==> src/rtl/led_pkg.sv <==
// rtl/led_pkg.sv - shared mode, direction and pattern definitions for the LED sequencer
package led_pkg;

  typedef enum logic [1:0] {
    MODE_OFF      = 2'd0,
    MODE_SHIFT_L  = 2'd1,
    MODE_PINGPONG = 2'd2,
    MODE_BLINK    = 2'd3
  } mode_e;

  typedef enum logic {
    LEFT  = 1'b0,
    RIGHT = 1'b1
  } dir_e;

  localparam logic [3:0] INIT_OFF      = 4'b0000;
  localparam logic [3:0] INIT_SHIFT_L  = 4'b0001;
  localparam logic [3:0] INIT_PINGPONG = 4'b0001;
  localparam logic [3:0] INIT_BLINK    = 4'b1111;

  // First pattern shown when a mode is (re)applied, also the recovery value
  function automatic logic [3:0] init_pattern(input mode_e m);
    case (m)
      MODE_SHIFT_L:  return INIT_SHIFT_L;
      MODE_PINGPONG: return INIT_PINGPONG;
      MODE_BLINK:    return INIT_BLINK;
      default:       return INIT_OFF;
    endcase
  endfunction

endpackage

==> src/rtl/led_step_prescaler.sv <==
// rtl/led_step_prescaler.sv - divides clk into a pausable one-cycle step tick
module led_step_prescaler
  import led_pkg::*;
#(
  parameter int unsigned STEP_CYCLES = 25000000,
  parameter int unsigned CNT_W       = 32
) (
  input  logic clk,
  input  logic rst_n,
  input  logic pause,
  output logic tick
);

  localparam logic [CNT_W-1:0] LAST = CNT_W'(STEP_CYCLES - 1);

  logic [CNT_W-1:0] cnt;

  // Tick is combinational so the top registers its effects on the same edge the counter wraps
  always_comb begin
    tick = (cnt == LAST) && !pause;
  end

  // Count 0..LAST and wrap; hold the value while paused so a release resumes mid-step
  always_ff @(posedge clk or negedge rst_n) begin
    if (!rst_n) begin
      cnt <= '0;
    end else if (!pause) begin
      if (cnt == LAST) cnt <= '0;
      else             cnt <= cnt + 1'b1;
    end
  end

endmodule

==> src/rtl/led_pattern_ctrl.sv <==
// rtl/led_pattern_ctrl.sv - LED bank sequencer with step-aligned mode change handshake
module led_pattern_ctrl
  import led_pkg::*;
#(
  parameter int unsigned STEP_CYCLES = 25000000,
  parameter int unsigned CNT_W       = 32
) (
  input  logic       clk,
  input  logic       rst_n,
  input  logic       mode_req,
  input  logic [1:0] mode_sel,
  input  logic       pause,
  output logic       mode_ack,
  output logic       step_tick,
  output logic [1:0] cur_mode,
  output logic [3:0] led
);

  logic       tick;
  mode_e      cur_mode_q;
  mode_e      pend_mode;
  logic       pend_valid;
  dir_e       dir;
  logic [3:0] next_led;
  dir_e       next_dir;

  led_step_prescaler #(
    .STEP_CYCLES (STEP_CYCLES),
    .CNT_W       (CNT_W)
  ) u_prescaler (
    .clk   (clk),
    .rst_n (rst_n),
    .pause (pause),
    .tick  (tick)
  );

  assign cur_mode = cur_mode_q;

  // Next step of the running pattern; any value off the sequence falls back to the initial pattern
  always_comb begin
    next_led = init_pattern(cur_mode_q);
    next_dir = LEFT;
    case (cur_mode_q)
      MODE_SHIFT_L: begin
        case (led)
          4'b0001: next_led = 4'b0010;
          4'b0010: next_led = 4'b0100;
          4'b0100: next_led = 4'b1000;
          4'b1000: next_led = 4'b0001;
          default: next_led = INIT_SHIFT_L;
        endcase
      end
      MODE_PINGPONG: begin
        // The ends turn around immediately so the end LEDs are never shown twice in a row
        case (led)
          4'b0001: begin next_led = 4'b0010; next_dir = LEFT;  end
          4'b0010: begin next_led = (dir == LEFT) ? 4'b0100 : 4'b0001; next_dir = dir; end
          4'b0100: begin next_led = (dir == LEFT) ? 4'b1000 : 4'b0010; next_dir = dir; end
          4'b1000: begin next_led = 4'b0100; next_dir = RIGHT; end
          default: begin next_led = INIT_PINGPONG; next_dir = LEFT; end
        endcase
      end
      MODE_BLINK: begin
        next_led = (led == 4'b1111) ? 4'b0000 : 4'b1111;
      end
      default: begin
        next_led = INIT_OFF;
      end
    endcase
  end

  // Mode/pending/direction state and registered outputs; pending requests only land on a tick
  always_ff @(posedge clk or negedge rst_n) begin
    if (!rst_n) begin
      led        <= INIT_OFF;
      cur_mode_q <= MODE_OFF;
      pend_mode  <= MODE_OFF;
      pend_valid <= 1'b0;
      dir        <= LEFT;
      mode_ack   <= 1'b0;
      step_tick  <= 1'b0;
    end else begin
      step_tick <= tick;
      mode_ack  <= 1'b0;
      if (tick) begin
        if (pend_valid) begin
          cur_mode_q <= pend_mode;
          led        <= init_pattern(pend_mode);
          dir        <= LEFT;
          pend_valid <= 1'b0;
          mode_ack   <= 1'b1;
        end else begin
          led <= next_led;
          dir <= next_dir;
        end
      end
      // Placed after the tick branch: a request on a tick cycle survives to the following tick
      if (mode_req) begin
        pend_valid <= 1'b1;
        pend_mode  <= mode_e'(mode_sel);
      end
    end
  end

endmodule

==> config.mk <==
export PLATFORM = asap7
export DESIGN_NAME = led_pattern_ctrl
export DESIGN_NICKNAME = d
export VERILOG_FILES = /design/src/rtl/led_pkg.sv /design/src/rtl/led_step_prescaler.sv /design/src/rtl/led_pattern_ctrl.sv
export SDC_FILE = /design/constraint.sdc
export NUM_CORES = 1
export LEC_CHECK = 0
export BUFFER_PORTS_ARGS = -buffer_cell BUFx2_ASAP7_75t_R
export CAP_MARGIN = 20
export CORE_MARGIN = 1
export CORE_UTILIZATION = 40
export CORNER = WC
export CTS_CLUSTER_SIZE = 12
export DETAILED_ROUTE_END_ITERATION = 8
export GPL_TIMING_DRIVEN = 0
export PLACE_DENSITY_LB_ADDON = 0.1
export SLEW_MARGIN = 20
export SYNTH_ARGS = -nofsm -noshare
export SYNTH_HDL_FRONTEND = slang
export SYNTH_SLANG_ARGS = --single-unit
==> constraint.sdc <==
# times in ps, capacitances in fF
create_clock -name clk -period 465 [get_ports clk]
set_clock_uncertainty 15 [all_clocks]
set_input_delay 139.5 -clock clk [delete_from_list [all_inputs] [get_ports clk]]
set_output_delay 139.5 -clock clk [all_outputs]
set_load 5 [all_outputs]
## Word-level counts from Yosys, hierarchy flattened

Cells that the tools add are included.

- Register bits after elaboration: 44
- Memory bits (read-only): 0
- Memory bits (writable): 0
- Latch bits: 0
- Logic and storage cells: 45
- Input port bits: 6
- Memories kept: 0
- Output and inout bits: 8

- Multipliers: 0
- Mux-type cells: 16
- Divide/modulo/power cells: 0
- Reduce and logical (&&, ||, !) cells: 7
- Shifts and indexed selects: 0
- Bitwise operators: 0
- Order comparisons: 0
- $add $sub $neg: 1
- Equality and inequality tests: 13

Operators with widths:

| cell | count |
|---|---|
| $add A32 B1 Y32 const B | 1 |
| $eq A32 B25 Y1 const B | 1 |
| $mux W32 | 1 |
| $pmux W4 S3 | 2 |
| $pmux W4 S4 | 1 |
| $mux W4 | 3 |
| $eq A2 B2 Y1 const B | 4 |
| $eq A4 B4 Y1 const B | 2 |
| $pmux W4 S2 | 1 |
| $mux W1 | 6 |
| $eq A2 B1 Y1 const B | 2 |
| $eq A4 B1 Y1 const B | 1 |
| $eq A4 B2 Y1 const B | 1 |
| $eq A4 B3 Y1 const B | 1 |
| $reduce_and A2 Y1 | 2 |
| $reduce_or A2 Y1 | 2 |
| $mux W3 | 1 |
| $ne A3 B3 Y1 const B | 1 |
| $pmux W1 S2 | 1 |
| $reduce_bool A2 Y1 | 1 |
| $logic_and A1 B1 Y1 | 1 |
| $logic_not A1 Y1 | 1 |

## Longest topological paths before layout

- Depth in word-level cells: 5
- Gate-level depth with buffers: 8
- Mapped depth without buffers: 5

## Modules after synthesis

A second synthesis with hierarchy kept.

- Cells, all modules: 229
- Area, all modules: 35.823 sq um

By module, submodules not included:

| module | instances | sequential area each (sq um) | area each (sq um) | cells an instance |
|---|---|---|---|---|
| led_step_prescaler | 1 | 12.131 | 22.832 | 137 |
| led_pattern_ctrl | 1 | 4.549 | 12.991 | 92 |

## Worst setup path after synthesis

No wires, ideal clock.

- Path type: register -> register
- Start point: register u_prescaler.cnt[3]
- End point: register u_prescaler.cnt[16]
- Path buffers: 2
- Arrival: 506.4 ps
- Setup slack: -67.0 ps
- Data required time: 439.4 ps
- Stages on the path, launching flop included: 8
- Library setup time: 10.6 ps
- Clock period less this slack: 532.0 ps
- Cell sequence: DFFASRHQNx1 > OR5x2 > OR4x1 > BUFx6f > OR2x2 > OR5x1 > OA211x2 > BUFx6f

- Longest elaborated chain between the ends: 2
- Elaborated cells between the ends (all ways): 3
- Classes of those cells: 1 x add/sub; 1 x eq/ne; 1 x mux

Ends and longest elaborated chain:

| what | line | source |
|---|---|---|
| start, declared | led_step_prescaler.sv:16 | `logic [CNT_W-1:0] cnt;` |
| start signal, assigned | led_step_prescaler.sv:29 | `else cnt <= cnt + 1'b1;` |
| $add A32 B1 Y32 or $eq A32 B25 Y1 (tied branches) | led_step_prescaler.sv:29, led_step_prescaler.sv:28 |  |
| $mux W32 * | led_step_prescaler.sv:28 | `if (cnt == LAST) cnt <= '0;` |

Mark *: on every way between the ends. The rest lies on a longest branch, timed or not.
A chain may end at the register's enable or synchronous reset.

## Final worst setup path

- Start point: register u_prescaler.cnt[4]
- End point: register u_prescaler.cnt[31]

Same word-level chain as after synthesis.

==> flow_summary.json <==
{
  "crit_slowest_cell": "DFFASRHQNx1",
  "cts_hold_buf": 0,
  "dr.first_iter.drc_count": 57,
  "stdcell_count": 387,
  "hp-class": "input port to asynchronous set/reset pin",
  "yosys.area.top_type": "DFFASRHQNx1",
  "yosys_warnings": 1,
  "crit_path_frequent_cell": "OR4x1",
  "drt_wl_total_um": 636,
  "chipWidth_um": 11.3,
  "max_freq_mhz": 1960,
  "yosysUniqueCellTypes": 31,
  "yosysMostFrequentCell": "DFFASRHQNx1",
  "track_usage": 0.0645,
  "dp.cells": 346,
  "post-route-period-util": 1.10,
  "start_util": 0.409,
  "drv_slew": 0,
  "start_kind": "register",
  "clock-root-buffer": "BUFx2",
  "clkLatencyLatePin_ps": 83,
  "numCtsBuffers": 5,
  "vdd_drop_max_mv": 1.53,
  "vias": 2433,
  "drtPass1Iterations": 3,
  "port_buffers": 13,
  "routabilityCongestion": 0.523,
  "fin_ws_ps": -46.0,
  "ant_nets": 0,
  "whs_ps": 58.2,
  "overflow": 0,
  "m3WireLength_um": 325,
  "ys_ff_latch": 44,
  "synth.cells.most_frequent": "DFFASRHQNx1 (44), OR3x1 (21), INVx1 (19)",
  "tightestPinTransition_ps": 217,
  "arrival_ps": 554,
  "die_area_um2": 128,
  "critical_path.top_delay_family": "simple AND/OR/NAND/NOR gates",
  "drt-vias-per-instance": 6.29,
  "core_um2": 84.8,
  "fill_cells": 466,
  "async_flop_share": 1.00,
  "grt_pass1_wl_um": 1050,
  "path_class": "register to register",
  "power_density_nw_per_um2": 4560,
  "rsz0062_at_grt": "yes",
  "grt_max_degree": 45,
  "cp_max_fo": 5,
  "synthesis.area_um2": 34.6,
  "cts_tree": "done",
  "slowest_delay_ps": 107,
  "grt_pass1_vias": 2234,
  "synth_ff_type": "DFFASRHQNx1",
  "cap_violations": 0,
  "drcViolationCount": 0,
  "max_slew_margin": 0.321,
  "p_leak_uw": 0.448,
  "multi_input_area_um2": 16.6,
  "finalCriticalPeriod_ps": 511,
  "wl_m4_um": 35,
  "final.setup.tns_ps": -423,
  "synth_top_area_share": 0.481,
  "wl_per_cell_um": 1.64,
  "finalSetupViolCount": 21,
  "fp-row-count": 34,
  "crit_required_ps": 508,
  "drive_gt1_frac": 0.395,
  "m2_length_um": 262,
  "path_cells": "OR5x2 -> OR4x1 -> OR3x1 -> OR4x1 -> XOR2x2",
  "yosysSeqAreaShare": 0.481,
  "syn_area_per_cell_um2": 0.156,
  "dp_hpwl_um": 428,
  "diodes": 0,
  "htreeDepth": 2,
  "ioPinCount": 14,
  "nets": 324,
  "seq_area_um2": 16.7,
  "highest_layer": "M5",
  "outcome": "finished, violations left",
  "cp_num_buf_inv": 0,
  "clockBufferDepth": 2,
  "end_kind": "register",
  "hold_violations": 0,
  "synth_area_leaders": "DFFASRHQNx1 (48%), XOR2x2 (6.5%), OR3x1 (5.3%)",
  "violations": "setup timing",
  "die_h_um": 11.3,
  "path_clk_slew_ps": 62,
  "netlist_instances": 222,
  "cts_sinks": 44,
  "area_growth_pct": 25.8
}
==> layout make-up <==
type / count / area share
clock inverter: 1 / 0.00167
inverter: 19 / 0.0204
tie: 44 / 0.0442
multi-input combinational: 147 / 0.381
buffer: 6 / 0.0137
tap: 68 / 0.0455
timing repair buffer: 51 / 0.0957
sequential: 44 / 0.383
clock buffer: 7 / 0.0147
==> sequential cells by signal (all words and copies together) (netlist names) <==
| signal | cells |
|---|---|
| cur_mode | 2 |
| step_tick | 1 |
| pend_valid | 1 |
| pend_mode | 2 |
| mode_ack | 1 |
| dir | 1 |
| led | 4 |
| u_prescaler.cnt | 32 |
==> cells in the final DEF (no fill, tap or decap), types with 3 or more instances in the layout <==
master,n
DFFASRHQNx1,44
TIEHIx1,44
BUFx2,43
OR3x1,21
INVx1,15
AND3x1,15
BUFx3,14
XOR2x2,14
OAI21x1,11
AND2x2,9
OR4x1,7
OR2x2,7
NOR2x1,7
OA21x2,7
AO21x1,7
NAND2x1,6
BUFx6f,5
INVx2,4
OR5x1,4
OA211x2,4
AND4x1,3
XNOR2x2,3
OA31x2,3
==> report_power, final <==
part	internal [µW]	switching, µW	leakage (µW)
logic	30.8	23.4	0.332
registers	88.2	9.63	0.105
clock network	18.1	28.3	0.0110
total	137	61.3	0.448
==> kinds of logic after synthesis <==
kind of cell	count (synthesis)	share of synthesized area
and+or+nand+nor	89	0.239
DFF	44	0.481
AOI/OAI and AO/OA	41	0.146
buffers and inverters	30	0.0526
xor gates and xnor gates	17	0.0787
other	1	0.00126
==> per-stage QoR <==
stage               total power, µW  instance area [µm²]  utilization  setup WS, ps
finish                          199                 43.6        0.514         -46.0
global route                    206                 43.6        0.514         -55.7
CTS                             198                 43.1        0.509         -57.6
detailed placement              142                 39.5        0.466          -128
global placement                141                 39.5        0.466          -130
floorplan                       134                 36.6            -         -56.4
==> what timing repair did <==
| item | in CTS | in global routing |
|---|---|---|
| pin swaps | 19 | 12 |
| setup buffers | 32 | 7 |
| gates resized for setup | 24 | 8 |
| setup endpoints to repair | 36 | 28 |
==> final timing paths <==
path                               startpoint             endpoint  slack (ps)  cells after the start
max in group asynchronous               rst_n   u_prescaler.cnt[9]         307                      1
hold / removal                          rst_n               led[0]          58                      1
setup / recovery           u_prescaler.cnt[4]  u_prescaler.cnt[31]         -46                      5
setup reg to reg           u_prescaler.cnt[4]  u_prescaler.cnt[31]         -46                      5
min in group clk                  mode_sel[0]         pend_mode[0]          59                      2
hold reg to reg                           dir                  dir          75                      1
==> per-layer routing <==
metal  track usage  vias to the layer above
M7               0                        -
M6               0                        0
M5          0.0130                        0
M4          0.0173                       15
M3           0.134                       88
M2           0.150                     1406
M1               -                      924
No activity file was read; power rests on OpenSTA's default activity.
